File: config.mk
export PLATFORM = asap7
export DESIGN_NAME = serial_subtractor_flat
export DESIGN_NICKNAME = d
export VERILOG_FILES = /design/src/rtl/serial_subtractor_pkg.sv /design/src/rtl/serial_subtractor_if.sv /design/src/rtl/full_subtractor.sv /design/src/rtl/serial_subtractor.sv /design/src/flat_wrapper.sv
export SDC_FILE = /design/constraint.sdc
export NUM_CORES = 1
export LEC_CHECK = 0
export ABC_AREA = 1
export BUFFER_PORTS_ARGS = -buffer_cell BUFx3_ASAP7_75t_R
export CORE_MARGIN = 1
export CORE_UTILIZATION = 54
export CORNER = TC
export CTS_BUF_LIST = BUFx8_ASAP7_75t_R
export DETAILED_ROUTE_END_ITERATION = 12
export PLACE_DENSITY = 0.79
export SLEW_MARGIN = 20
export SYNTH_ARGS = -nofsm -noshare
export SYNTH_HDL_FRONTEND = slang
export SYNTH_SLANG_ARGS = --single-unit
File: constraint.sdc
# times in ps, capacitances in fF
create_clock -name clk -period 200 [get_ports clk]
set_input_delay 30 -clock clk [delete_from_list [all_inputs] [get_ports clk]]
set_output_delay 30 -clock clk [all_outputs]
set_load 2 [all_outputs]
File: src/rtl/serial_subtractor_pkg.sv
// Shared types for the bit-serial subtractor: FSM state encoding and default width.
package serial_subtractor_pkg;

  localparam int unsigned DEFAULT_WIDTH = 8;

  typedef enum logic [1:0] {
    IDLE = 2'b00,
    BUSY = 2'b01,
    DONE = 2'b10
  } state_e;

endpackage

File: src/rtl/serial_subtractor_if.sv
// Start/busy/done handshake plus operand and result buses of the serial subtractor.
interface serial_subtractor_if #(
  parameter int unsigned WIDTH = 8
);

  logic             start;
  logic [WIDTH-1:0] a;
  logic [WIDTH-1:0] b;
  logic             busy;
  logic             done;
  logic [WIDTH-1:0] diff;
  logic             borrow;

  modport master (
    output start, a, b,
    input  busy, done, diff, borrow
  );

  modport slave (
    input  start, a, b,
    output busy, done, diff, borrow
  );

endinterface

File: src/rtl/full_subtractor.sv
// One-bit full subtractor cell: d = a - b - bin with borrow out.
module full_subtractor (
  input  logic a,
  input  logic b,
  input  logic bin,
  output logic d,
  output logic bout
);

  assign d    = a ^ b ^ bin;
  assign bout = (~a & b) | (~(a ^ b) & bin);

endmodule

File: src/rtl/serial_subtractor.sv
// Bit-serial unsigned a - b, LSB first, one bit per clock through a single
// full-subtractor cell; diff/borrow update only when all bits are done.
module serial_subtractor
  import serial_subtractor_pkg::*;
#(
  parameter int unsigned WIDTH = DEFAULT_WIDTH
) (
  input logic           clk,
  input logic           rst_n,
  serial_subtractor_if.slave bus
);

  localparam int unsigned CNT_W = $clog2(WIDTH);
  localparam logic [CNT_W-1:0] CNT_LAST = CNT_W'(WIDTH - 1);

  state_e           state;
  state_e           state_next;
  logic [WIDTH-1:0] a_sr;
  logic [WIDTH-1:0] b_sr;
  logic [WIDTH-1:0] res;
  logic [WIDTH-1:0] res_next;
  logic [CNT_W-1:0] cnt;
  logic             bin;
  logic             d;
  logic             bout;
  logic             busy_q;
  logic             done_q;
  logic [WIDTH-1:0] diff_q;
  logic             borrow_q;

  logic             load;
  logic             step;
  logic             last;
  logic             busy_next;
  logic             done_next;

  full_subtractor u_fs (
    .a    (a_sr[0]),
    .b    (b_sr[0]),
    .bin  (bin),
    .d    (d),
    .bout (bout)
  );

  assign res_next = {d, res[WIDTH-1:1]};

  // Next-state and control decode; DONE accepts start just like IDLE
  always_comb begin
    state_next = state;
    load       = 1'b0;
    step       = 1'b0;
    last       = 1'b0;
    busy_next  = 1'b0;
    done_next  = 1'b0;
    case (state)
      IDLE, DONE: begin
        if (bus.start) begin
          load       = 1'b1;
          busy_next  = 1'b1;
          state_next = BUSY;
        end else begin
          state_next = IDLE;
        end
      end
      BUSY: begin
        step = 1'b1;
        if (cnt == CNT_LAST) begin
          last       = 1'b1;
          done_next  = 1'b1;
          state_next = DONE;
        end else begin
          busy_next  = 1'b1;
        end
      end
      default: state_next = IDLE;
    endcase
  end

  // State, datapath and registered outputs
  always_ff @(posedge clk or negedge rst_n) begin
    if (!rst_n) begin
      state    <= IDLE;
      a_sr     <= '0;
      b_sr     <= '0;
      res      <= '0;
      cnt      <= '0;
      bin      <= 1'b0;
      busy_q   <= 1'b0;
      done_q   <= 1'b0;
      diff_q   <= '0;
      borrow_q <= 1'b0;
    end else begin
      state  <= state_next;
      busy_q <= busy_next;
      done_q <= done_next;
      if (load) begin
        a_sr <= bus.a;
        b_sr <= bus.b;
        res  <= '0;
        cnt  <= '0;
        bin  <= 1'b0;
      end else if (step) begin
        a_sr <= {1'b0, a_sr[WIDTH-1:1]};
        b_sr <= {1'b0, b_sr[WIDTH-1:1]};
        res  <= res_next;
        bin  <= bout;
        // Hold the counter at zero after the last bit so it never wraps
        cnt  <= last ? '0 : cnt + CNT_W'(1);
        if (last) begin
          diff_q   <= res_next;
          borrow_q <= bout;
        end
      end
    end
  end

  assign bus.busy   = busy_q;
  assign bus.done   = done_q;
  assign bus.diff   = diff_q;
  assign bus.borrow = borrow_q;

endmodule

File: src/flat_wrapper.sv
// flat-port wrapper written by rule: the top's interface ports become plain ports
module serial_subtractor_flat import serial_subtractor_pkg::*;
#(
  parameter int unsigned WIDTH = DEFAULT_WIDTH
)
  (clk, rst_n, bus_start, bus_a, bus_b, bus_busy, bus_done, bus_diff, bus_borrow);
  serial_subtractor_if #(.WIDTH(WIDTH)) bus_i ();
  input logic clk;
  input logic rst_n;
  input wire logic [$bits(bus_i.start)-1:0] bus_start;
  input wire logic [$bits(bus_i.a)-1:0] bus_a;
  input wire logic [$bits(bus_i.b)-1:0] bus_b;
  output wire logic [$bits(bus_i.busy)-1:0] bus_busy;
  output wire logic [$bits(bus_i.done)-1:0] bus_done;
  output wire logic [$bits(bus_i.diff)-1:0] bus_diff;
  output wire logic [$bits(bus_i.borrow)-1:0] bus_borrow;
  assign bus_i.start = bus_start;
  assign bus_i.a = bus_a;
  assign bus_i.b = bus_b;
  assign bus_busy = bus_i.busy;
  assign bus_done = bus_i.done;
  assign bus_diff = bus_i.diff;
  assign bus_borrow = bus_i.borrow;
  serial_subtractor #(.WIDTH(WIDTH)) u_core (.clk(clk), .rst_n(rst_n), .bus(bus_i));
endmodule
# Word level (Yosys, flattened, before mapping)
# Index checks and enable logic that the tools add are counted.
# Widths: inputs -> output; s select.
word_totals:
  regBits: 41
  in_bits: 19
  out_inout_bits: 11
op_classes:
  n_eq_ne: 4
  muxes: 21
  bitwise_logic: 8
  n_reduce_logical: 4
  addsub: 1
op_table:
  columns: ["op", "count"]
  rows:
  - ["$mux 8", 6]
  - ["$mux 1", 9]
  - ["$mux 3", 3]
  - ["$pmux 2 s2", 1]
  - ["$add 3x1->3 const B", 1]
  - ["$eq 3x3->1 const B", 1]
  - ["$not 1->1", 3]
  - ["$reduce_and 3->1", 1]
  - ["$and 1x1->1", 2]
  - ["$eq 2x1->1 const B", 1]
  - ["$eq 2x2->1 const B", 1]
  - ["$logic_not 2->1", 1]
  - ["$mux 2", 1]
  - ["$ne 2x1->1 const B", 1]
  - ["$pmux 1 s2", 1]
  - ["$reduce_bool 2->1", 1]
  - ["$reduce_or 2->1", 1]
  - ["$xor 1x1->1", 2]
  - ["$or 1x1->1", 1]

# Logic depth before layout (Yosys ltp)
# Gate-level depths: netlist (run 1).
logic_depth:
  depth_word: 6
  mapped_depth: 6

# By module
# From an unflattened synthesis (run 1), not the netlist that was laid out.
unflattened:
  cells_unflattened: 213
  hier_area_um2: 31.843
by_module_without_submodules:
  columns: ["module", "seq_area_each_um2", "area_per_inst_um2", "cells_each", "instances"]
  rows:
  - ["serial_subtractor", 15.163, 31.493, 210, 1]
  - ["full_subtractor", 0.000, 0.350, 3, 1]

# Worst setup path after synthesis (run 1)
# OpenSTA, ideal clock, no wires.
synth_timing:
  kind: "reg-to-reg"
  from: "register u_core.state[0]"
  to: "register u_core.a_sr[7]"
  path_stages_with_launch: 6
  setup_ps: 28.3
  required_time_ps: 171.7
  arrival_ps: 182.3
  slack_ps: -10.6
  cell_sequence: "DFFASRHQNx1 NAND2x2 BUFx6f NAND2x2 BUFx6f OAI22x1"
synth_between:
  elab_chain_len: 4
  elab_cells_between_ends: 8
  classes_between: "eq/ne: 2; mux: 3; reduce/logical: 3"
synth_lines:
  columns: ["item", "line_no", "rtl"]
  rows:
  - ["from (decl)", "serial_subtractor.sv:16", "state_e state;"]
  - ["from (signal assigned)", "serial_subtractor.sv:93", "state <= state_next;"]
  - ["$eq 2x2->1 / $logic_not 2->1 (equally long branches)", "serial_subtractor.sv:55", "case (state)"]
  - ["$reduce_or 2->1", "serial_subtractor.sv:55", null]
  - ["$mux 1", "serial_subtractor.sv:55", null]
  - ["$mux 8 / $reduce_bool 2->1 (equally long branches)", null, null]
  - ["to (signal assigned)", "serial_subtractor.sv:97", "a_sr <= bus.a;"]
  - ["to (signal assigned)", "serial_subtractor.sv:103", "a_sr <= {1'b0, a_sr[WIDTH-1:1]};"]
  - ["to (decl)", "serial_subtractor.sv:18", "logic [WIDTH-1:0] a_sr;"]
# Parallel ways exist; a longest one is shown, timed or not.
# A chain may end at the register's enable or synchronous reset.

# Worst setup path after layout (run 1)
layout_timing:
  from: "register u_core.b_sr[0]"
  to: "register u_core.diff_q[7] (netlist: u_core.bus.diff[7])"
layout_between:
  elab_chain_len: 2
layout_lines:
  columns: ["item", "line_no", "rtl"]
  rows:
  - ["from (decl)", "serial_subtractor.sv:19", "logic [WIDTH-1:0] b_sr;"]
  - ["from (signal assigned)", "serial_subtractor.sv:98", "b_sr <= bus.b;"]
  - ["from (signal assigned)", "serial_subtractor.sv:104", "b_sr <= {1'b0, b_sr[WIDTH-1:1]};"]
  - ["$xor 1x1->1 (2 in a row)", "full_subtractor.sv:10", "assign d = a ^ b ^ bin;"]
  - ["via u_core.d", "serial_subtractor.sv:24", "logic d;"]
  - ["to (signal assigned)", "serial_subtractor.sv:110", "diff_q <= res_next;"]
  - ["to (decl)", "serial_subtractor.sv:28", "logic [WIDTH-1:0] diff_q;"]
# The timed path passes the listed nets, and every way through them passes these cells.

==> results_dict.tcl, run 1 <==
set metrics [dict create \
    grt_util_m3 0.1297 \
    place_ws_ps -6.637 \
    clock_path_buffers 2 \
    crit_arrival_ps 232 \
    die_width_um 9.813 \
    yosysSeqAreaShare 0.4600 \
    num_vias 1993 \
    globalRouteOverflowTotal 0 \
    cts_made_buffers 5 \
    failed_checks "negative hold slack, negative setup slack" \
    maximum_number_of_pins_on_one_net_before_global_route_repair 41 \
    synth_async_sr_flop_share 1.000 \
    insertedDiodeCount 0 \
    area_growth_pct 22.47 \
    placement_rows 28 \
    finalWorstPathRequiredPeriod_ps 202.8 \
    max_slew.worst_pin.slew_ps 118.9 \
    first_global_vias 1858 \
    routed_wl_um 501 \
    timing_max_transition_violations_final 0 \
    outcome "complete, but fails checks" \
    power.density_nw_per_um2 34350 \
    grt_util_all_layers 0.06806 \
    xor_xnor_fraction_of_synth_area 0.004865 \
    m4_usage 0.02681 \
    final_design_area_no_fill_um2 40.37 \
    p_leak_uw 0.02595 \
    period_share 1.014 \
    hold_path.class "in -> async" \
    synth_comb_area_leader "simple AND/OR/NAND/NOR gates" \
    max_cap_viol_count 0 \
    clock_latency_ps 47 \
    synth.ff_latch_count 40 \
    post_synth_fa_ha_maj_area_fraction 0.006192 \
    timing.final.ws_setup_ps -2.787 \
    post_route_cells_drive_above_1_share 0.2465 \
    fillCellCount 308 \
    synthSimpleGateAreaFrac 0.2278 \
    dr_wl_m3_um 256 \
    placed_cell_area_um2 38.93 \
    wl_cell_um 1.456 \
    timing.critical_path.from_type "flip-flop" \
    cp_max_fo 2 \
    drcViolationCount 0 \
    slew_headroom 0.6283 \
    share_clk_of_total_power 0.114 \
    number_of_i_o_port_buffers 29 \
    gp_congestion 0.5294 \
    ys_types 21 \
    post-dp-hpwl_um 363.3 \
    clock_tree.htree_level_count 2 \
    m2_length_um 181 \
    syn-cell-area_um2 32.97 \
    critPathRequiredTime_ps 229 \
    cts.sink_count 40 \
    synth_compound_area_frac 0.1897 \
    max_clock_freq_mhz 4931 \
    cts_tree "built" \
    path_class "reg -> reg" \
    internal_power_uw 779.0 \
    combinationalPowerShare 0.573 \
    boundaryPins 30 \
    nets 310 \
    timing.critical_path.to_type "flip-flop" \
    fin_skew_ps 1.660 \
    groute.layer.m2.usage 0.1515 \
    clock-root-buffer "BUFx8_ASAP7_75t_R" \
    utilization 0.6868 \
    clk_pin_slew_worst_paths_ps 14 \
    swShare 0.4383 \
    pwr-share-seq 0.314 \
    ant_nets 0 \
    grt_pass1_wl_um 848 \
    grt_setup_unrepaired "true" \
    routed_via_count_divided_by_cell_count 5.794 \
    dieArea_um2 96.30 \
    rr_worst_depth 5 \
    floorplan.initialDensity 0.5608 \
    final.hold.worst_slack_ps -2.871 \
    drt_first_iter_violations 10 \
    mean_instance_size_in_the_synthesized_netlist_um2 0.1585 \
    routed-wl-m4_um 42 \
    peak_ir_drop_on_the_vdd_network_mv 8.472 \
    setup-violations-final 10 \
    ys.warnings.count 1 \
    core_um2 58.79 \
    firstDrtPassIters 3 \
    busiest_layer "M2" \
    instance_count_of_the_mapped_netlist 208 \
    final_count_of_hold_timing_violations 9 \
    synth-main-ff-cell "DFFASRHQNx1_ASAP7_75t_R" \
    die_height_um 9.813 \
    net-switching-power_uw 607.9 \
]
worst max-delay path: stages (launching register included):
cell and delay (ps):
DFFASRHQNx1_ASAP7_75t_R 55, INVx1_ASAP7_75t_R 22, FAx1_ASAP7_75t_R 53, BUFx3_ASAP7_75t_R 27, NAND3x1_ASAP7_75t_R 14, NAND2x2_ASAP7_75t_R 14
stage by stage:
stage	power (uW)	std cells	setup TNS, ps	hold WS, ps
floorplan	1072	247	-137.0	8.837
global placement	1182	335	-15.28	51.41
detailed placement	1192	335	-42.80	51.87
CTS	1354	341	-6.531	0.09556
global route	1439	344	-147.9	0.01450
finish	1387	344	-10.67	-2.871
worst paths after layout:
path	slack [ps]	from	endpoint
min in group clk	0.9	bus_b[7]	u_core.b_sr[7]
worst max-delay path	-3	u_core.b_sr[0]	u_core.bus.diff[7]
worst max register to register	-3	u_core.b_sr[0]	u_core.bus.diff[7]
worst min-delay path	-3	rst_n	u_core.res[5]
max in group asynchronous	174	rst_n	u_core.b_sr[3]
worst min register to register	56	u_core.b_sr[7]	u_core.b_sr[7]
layer usage:
| metal | part of all wire | vias to the layer above |
|---|---|---|
| M3 | 0.51 | 97 |
| M2 | 0.36 | 1105 |
| M5 | 0.042 | 0 |
| M6 | 0 | 0 |
| M4 | 0.084 | 21 |
| M1 | - | 770 |
| M7 | 0 | - |
repair_timing:
action	4_1_cts	5_1_grt
setup buffers	0	1
pin swaps	3	5
hold buffers	0	1
gates cloned	1	1
endpoints found under the hold margin	0	1
gates resized for setup	1	5
setup endpoints to repair	8	36
power by group through the flow:
stage	registers [uW]	logic (uW)	clock network (uW)
6_report	435	794	158
5_1_grt	440	832	167
4_1_cts	436	759	159
3_5_place_dp	441	751	0
3_3_place_gp	438	744	0
2_1_floorplan	433	639	0
kinds of logic (layout without fill, tap and decap cells):
logic type / after synthesis / after routing
AOI/OAI and AO/OA: 51 / 51
other: 1 / 40
xor gates and xnor gates: 1 / 1
DFF: 40 / 40
and+or+nand+nor: 58 / 58
buffers and inverters: 56 / 97
adders and majority gates: 1 / 1
sequential cells by signal, summed over array words and instances (netlist names):
signal,flops
u_core.a_sr,8
u_core.res,7
u_core.state,2
u_core.bin,1
u_core.b_sr,8
u_core.bus.borrow,1
u_core.bus.done,1
u_core.bus.busy,1
u_core.cnt,3
u_core.bus.diff,8
cell usage after synthesis, types with 4 or more instances:
master	n	area, um2
NAND2x1_ASAP7_75t_R	8	0.6998
NAND3x1_ASAP7_75t_R	21	3.368
DFFASRHQNx1_ASAP7_75t_R	40	15.16
BUFx4f_ASAP7_75t_R	4	0.4666
INVx1_ASAP7_75t_R	41	1.793
NAND2x2_ASAP7_75t_R	10	1.458
AOI21x1_ASAP7_75t_R	13	1.516
NOR2x1_ASAP7_75t_R	16	1.400
BUFx6f_ASAP7_75t_R	8	1.166
OAI21x1_ASAP7_75t_R	22	2.566
OAI22x1_ASAP7_75t_R	11	1.604
area by class of cell:
cell class,count,area (um2),area share
tie,40,1.750,0.04334
inverter,43,1.910,0.04731
sequential,40,15.16,0.3756
timing repair buffer,49,4.913,0.1217
tap,56,1.633,0.04045
clock buffer,5,0.8748,0.02167
multi-input combinational,111,14.13,0.3499
placed cells by master, fill, tap and decap left out:
cell                     Yosys  layout
BUFx2_ASAP7_75t_R            0       1
BUFx12f_ASAP7_75t_R          0       1
BUFx3_ASAP7_75t_R            1      39
FAx1_ASAP7_75t_R             1       1
TIEHIx1_ASAP7_75t_R          1      40
NOR3x2_ASAP7_75t_R           1       1
BUFx6f_ASAP7_75t_R           8       8
OAI21x1_ASAP7_75t_R         22      22
NAND2x1_ASAP7_75t_R          8       8
BUFx8_ASAP7_75t_R            0       5
NAND3x1_ASAP7_75t_R         21      21
AOI21x1_ASAP7_75t_R         13      13
XNOR2x2_ASAP7_75t_R          1       1
OA21x2_ASAP7_75t_R           1       1
AO21x1_ASAP7_75t_R           2       2
NOR2x2_ASAP7_75t_R           2       2
NAND2x2_ASAP7_75t_R         10      10
NOR2x1_ASAP7_75t_R          16      16
OAI22x1_ASAP7_75t_R         11      11
DFFASRHQNx1_ASAP7_75t_R     40      40
INVx2_ASAP7_75t_R            2       2
INVx1_ASAP7_75t_R           41      41
AOI22x1_ASAP7_75t_R          2       2
No activity file was read; power rests on OpenSTA's default activity.
==> run 2, diff against run 1 <==
Settings changed: CORE_UTILIZATION 54 to 61, PLACE_DENSITY 0.79 to 0.84.
Clock period 200 ps to 255 ps, I/O delays scaled along.
==> run 2 against run 1 <==
  * The run now ends clean
  * Clock power down 22%
  * Setup slack better by 16 ps
  * Global-route usage up 0.62 points
  * Sequential cell count unchanged
  * Non-clock buffer count down 11
  * Combinational power down 29%
  * Sequential share of layout area up 1.4 points
  * Critical path depth down 1
  * Wire length down 4.4%
  * Largest cell class unchanged
==> results_dict.tcl, run 2 (same netlist as run 1, synthesis figures left out) <==
set metrics [dict create \
    wl_cell_um 1.456 \
    r2r_setup_slack_ps 14 \
    dieArea_um2 87.44 \
    critical_path.slowest_cell "DFFASRHQNx1_ASAP7_75t_R" \
    critical_path_buf_inv_count 1 \
    critPathRequiredTime_ps 282 \
    drt_first_iter_violations 27 \
    insertedDiodeCount 0 \
    routed-wl-m4_um 40 \
    num_vias 1932 \
    cp_cell_sequence "NAND2x2 > BUFx6f > NAND2x2 > OAI22x1" \
    maximum_number_of_pins_on_one_net_before_global_route_repair 41 \
    drcViolationCount 0 \
    most_used_cells_in_the_layout_excluding_fill_and_tap_cells "INVx1_ASAP7_75t_R, DFFASRHQNx1_ASAP7_75t_R, TIEHIx1_ASAP7_75t_R" \
    die_width_um 9.351 \
    timing.critical_path.slowest_cell_delay_ps 81 \
    crit_family "flip-flops" \
    timing.critical_path.to_type "flip-flop" \
    finalWorstPathRequiredPeriod_ps 241.4 \
    grt_pass1_wl_um 835 \
    grt_util_all_layers 0.07427 \
    worst_r2r_startpoint "u_core.state[0]" \
    post_route_cells_drive_above_1_share 0.2166 \
    clock_tree.htree_level_count 2 \
    setup-violations-final 0 \
    dr_wl_m3_um 253 \
    die_height_um 9.351 \
    globalRouteOverflowTotal 0 \
    core_um2 51.18 \
    final_design_area_no_fill_um2 38.96 \
    number_of_i_o_port_buffers 29 \
    final_cell_count_no_fill 329 \
    cp.depth 4 \
    timing_max_transition_violations_final 0 \
    final_count_of_hold_timing_violations 0 \
    cts.sink_count 40 \
    fin_skew_ps 1.812 \
    crit_path_frequent_cell "NAND2x2_ASAP7_75t_R" \
    firstDrtPassIters 3 \
    m2_length_um 161 \
    peak_ir_drop_on_the_vdd_network_mv 7.247 \
    fillCellCount 247 \
    slew_headroom 0.6091 \
    post-dp-hpwl_um 350.1 \
    placed_cell_area_um2 38.08 \
    outcome "complete, no violations" \
    post_cts.repair.setup_buffers 0 \
    post_cts_hold_buffer_count 0 \
    clk_pin_slew_worst_paths_ps 15 \
    grt_setup_unrepaired "false" \
    period_share 0.9466 \
    clock_path_buffers 2 \
    layout.cells.most_common "INVx1_ASAP7_75t_R" \
    fin_setup_tns_ps 0 \
    p_leak_uw 0.02398 \
    max_cap_viol_count 0 \
    clock-root-buffer "BUFx8_ASAP7_75t_R" \
    floorplan.initialDensity 0.6441 \
    crit_arrival_ps 268 \
    place_ws_ps 20.57 \
    cts_tree "built" \
    timing.critical_path.from_type "flip-flop" \
    rr_worst_depth 4 \
    end_of_the_worst_register_to_register_path "u_core.res[7]" \
    routed_wl_um 479 \
    numPlacedInstances 324 \
    placement_rows 26 \
    hold_path.class "in -> async" \
    cp_max_fo 28 \
    cts_made_buffers 5 \
    timing.final.ws_setup_ps 13.61 \
    power.density_nw_per_um2 26460 \
    max_clock_freq_mhz 4143 \
    gp_congestion 0.5474 \
    area_growth_pct 18.18 \
    first_global_vias 1953 \
    ant_nets 0 \
    clock_latency_ps 47 \
    max_slew.worst_pin.slew_ps 125.1 \
    fin_total_pwr_uw 1031 \
    nets 299 \
    postcts_resize_cnt 0 \
    boundaryPins 30 \
    routed_via_count_divided_by_cell_count 5.872 \
    path_class "reg -> reg" \
]
-- run 2: cell count changes in the layout (fill, tap and decap cells not counted) --
| cell | delta |
|---|---|
| BUFx2_ASAP7_75t_R | -1 |
| BUFx6f_ASAP7_75t_R | -3 |
| BUFx12f_ASAP7_75t_R | -1 |
| BUFx3_ASAP7_75t_R | -6 |
-- run 2: power breakdown --
part,switching [uW],internal [uW]
Sequential,50.8,294
Clock,56.4,66.9
Combinational,356,206
Total,464,567
-- run 2: stage by stage --
step                  util  hold WS (ps)
CTS                 0.7613         7.562
global placement    0.7442         56.23
floorplan                -         17.09
detailed placement  0.7442         56.89
finish              0.7613         6.973
global route        0.7613         7.539
-- run 2: area by class of cell --
cell class	count	area, um2	area share
tap	52	1.516	0.03892
multi-input combinational	111	14.13	0.3626
inverter	43	1.910	0.04903
tie	40	1.750	0.04491
sequential	40	15.16	0.3892
clock buffer	5	0.8748	0.02246
timing repair buffer	38	3.616	0.09281
-- run 2: worst max-delay path by stage --
stage	start	endpoint	slack (ps)
after CTS	u_core.state[0]	u_core.res[7]	23
after detailed placement	u_core.state[0]	u_core.res[5]	21
after global placement	u_core.state[0]	u_core.res[4]	24
after floorplan	u_core.state[0]	u_core.a_sr[7]	44
after global routing	u_core.state[0]	u_core.res[7]	10
final	u_core.state[0]	u_core.res[7]	14
-- run 2: layer usage --
metal | vias up | part of all wire | track usage
M3 | 96 | 0.53 | 0.1530
M7 | - | 0 | 0
M2 | 1066 | 0.34 | 0.1537
M6 | 0 | 0 | 0
M1 | 748 | - | -
M4 | 22 | 0.084 | 0.02391
M5 | 0 | 0.048 | 0.03279
==> run 3, diff against run 2 <==
Settings changed: CORE_ASPECT_RATIO set to 1.5.
==> run 3 against run 2 <==
  * The run now ends with negative hold slack unresolved
  * Via count down 0.78%
  * Largest power group unchanged
  * Clock skew up 0.37 ps
  * Global-route usage about the same
  * Sequential share of layout area down 0.52 points
  * Sequential power about the same
==> results_dict.tcl, run 3 (same netlist as run 1, synthesis figures left out) <==
set metrics [dict create \
    outcome "complete, but fails checks" \
    failed_checks "negative hold slack" \
    drt_first_iter_violations 35 \
    cts_made_buffers 5 \
    core_um2 52.93 \
    power.density_nw_per_um2 26120 \
    cts_tree "built" \
    period_share 0.8711 \
    busiest_layer "M3" \
    die_height_um 11.00 \
    floorplan.initialDensity 0.6229 \
    grt_util_m3 0.1605 \
    first_global_vias 1971 \
    globalRouteOverflowTotal 0 \
    cp_cell_sequence "NAND2x2 > BUFx3 > NAND2x2 > OAI22x1" \
    insertedDiodeCount 0 \
    groute.layer.m2.usage 0.1533 \
    final.hold.worst_slack_ps -1.730 \
    grt_util_all_layers 0.07434 \
    clk_pin_slew_worst_paths_ps 16 \
    timing.critical_path.slowest_cell_delay_ps 82 \
    post-dp-hpwl_um 355.5 \
    placement_rows 33 \
    timing.final.ws_setup_ps 32.87 \
    setup-violations-final 0 \
    max_cap_viol_count 0 \
    ant_nets 0 \
    multi_input_area_um2 14.13 \
    fillCellCount 265 \
    pwr-share-seq 0.334 \
    timing_max_transition_violations_final 0 \
    crit_path_frequent_cell "NAND2x2_ASAP7_75t_R" \
    routed_via_count_divided_by_cell_count 5.540 \
    max_clock_freq_mhz 4502 \
    internal_power_uw 565.0 \
    routed_wl_um 472 \
    nets 299 \
    most_used_cells_in_the_layout_excluding_fill_and_tap_cells "INVx1_ASAP7_75t_R, DFFASRHQNx1_ASAP7_75t_R, TIEHIx1_ASAP7_75t_R" \
    fin_setup_tns_ps 0 \
    gp_congestion 0.4959 \
    max_slew.worst_pin.slew_ps 134.6 \
    utilization 0.7460 \
    final_cell_count_no_fill 346 \
    dieArea_um2 88.05 \
    clock_latency_ps 47 \
    clock_tree.htree_level_count 2 \
    clock_path_buffers 2 \
    path_class "reg -> reg" \
    critPathRequiredTime_ps 281 \
    post_cts.repair.setup_buffers 0 \
    timing.critical_path.to_type "flip-flop" \
    cp_max_fo 11 \
    layout.area.seq_um2 15.16 \
    grt_setup_unrepaired "false" \
    share_clk_of_total_power 0.127 \
    placed_cell_area_um2 38.43 \
    slew_headroom 0.5795 \
    m4_usage 0.02257 \
    final_design_area_no_fill_um2 39.48 \
    post_route_cells_drive_above_1_share 0.2214 \
    grt_pass1_wl_um 857 \
    finalWorstPathRequiredPeriod_ps 222.1 \
    hold_path.class "in -> async" \
    boundaryPins 30 \
    timing.critical_path.from_type "flip-flop" \
    drcViolationCount 0 \
    layout.cells.most_common "INVx1_ASAP7_75t_R" \
    area_growth_pct 19.77 \
    cts.sink_count 40 \
    number_of_i_o_port_buffers 29 \
    combinationalPowerShare 0.539 \
    maximum_number_of_pins_on_one_net_before_global_route_repair 41 \
    die_width_um 8.002 \
    final_count_of_hold_timing_violations 1 \
    firstDrtPassIters 2 \
    peak_ir_drop_on_the_vdd_network_mv 6.617 \
    clock-root-buffer "BUFx8_ASAP7_75t_R" \
    p_leak_uw 0.02407 \
    numPlacedInstances 338 \
    place_ws_ps 32.76 \
    post_cts_hold_buffer_count 0 \
    net-switching-power_uw 466.1 \
    critical_path.slowest_cell "DFFASRHQNx1_ASAP7_75t_R" \
    crit_arrival_ps 249 \
    num_vias 1917 \
    swShare 0.4520 \
    fin_skew_ps 2.178 \
    postcts_resize_cnt 0 \
    wl_cell_um 1.364 \
]
[run 3: changes by cell type in the layout (fill, tap and decap cells not counted), sizes merged]
cell | before | now
INV | 43 | 46
[run 3: cell type report]
type / count / area share
clock inverters: 3 / 0.004431
well taps: 66 / 0.04874
flip-flops and latches: 40 / 0.3840
multi-input cells: 111 / 0.3578
tie cells: 40 / 0.04431
clock buffers: 5 / 0.02216
inverters: 43 / 0.04838
repair buffers: 38 / 0.09010
[run 3: critical path: cells and delay by family, from the launching register on]
| kind | cells | cell delay (ps) |
|---|---|---|
| flip-flops | 1 | 82 |
| AND/OR/NAND/NOR | 2 | 61 |
| buffers and inverters | 1 | 36 |
| AO/OA/AOI/OAI | 1 | 21 |
[run 3: final timing paths]
kind | slack [ps] | cells past startpoint | start | end
max reg2reg | 33 | 4 | u_core.state[0] | u_core.res[6]
min | -2 | 1 | rst_n | u_core.bus.diff[6]
max in group asynchronous | 218 | 1 | rst_n | u_core.b_sr[7]
max | 33 | 4 | u_core.state[0] | u_core.res[6]
min in group clk | 7 | 3 | bus_b[0] | u_core.b_sr[0]
min reg2reg | 56 | 1 | u_core.res[1] | u_core.res[1]
[run 3: metal layers]
metal | up-vias | routed length (um)
M4 | 19 | 35
M1 | 751 | -
M3 | 77 | 264
M5 | 0 | 16
M2 | 1070 | 156
M7 | - | 0
M6 | 0 | 0
[run 3: per-stage QoR]
stage | hold slack (ps) | total power (uW)
3_3_place_gp | 55.72 | 896.4
4_1_cts | 6.508 | 1038
3_5_place_dp | 56.47 | 905.7
2_1_floorplan | 17.09 | 844.6
6_report | -1.730 | 1031
5_1_grt | 1.190 | 1071
[run 3: power by group through the flow]
| stage | registers (uW) | logic, uW | clock network [uW] |
|---|---|---|---|
| 3_5_place_dp | 348 | 557 | 0 |
| 3_3_place_gp | 347 | 550 | 0 |
| 2_1_floorplan | 339 | 505 | 0 |
| 5_1_grt | 349 | 584 | 138 |
| 6_report | 344 | 556 | 131 |
| 4_1_cts | 344 | 560 | 134 |
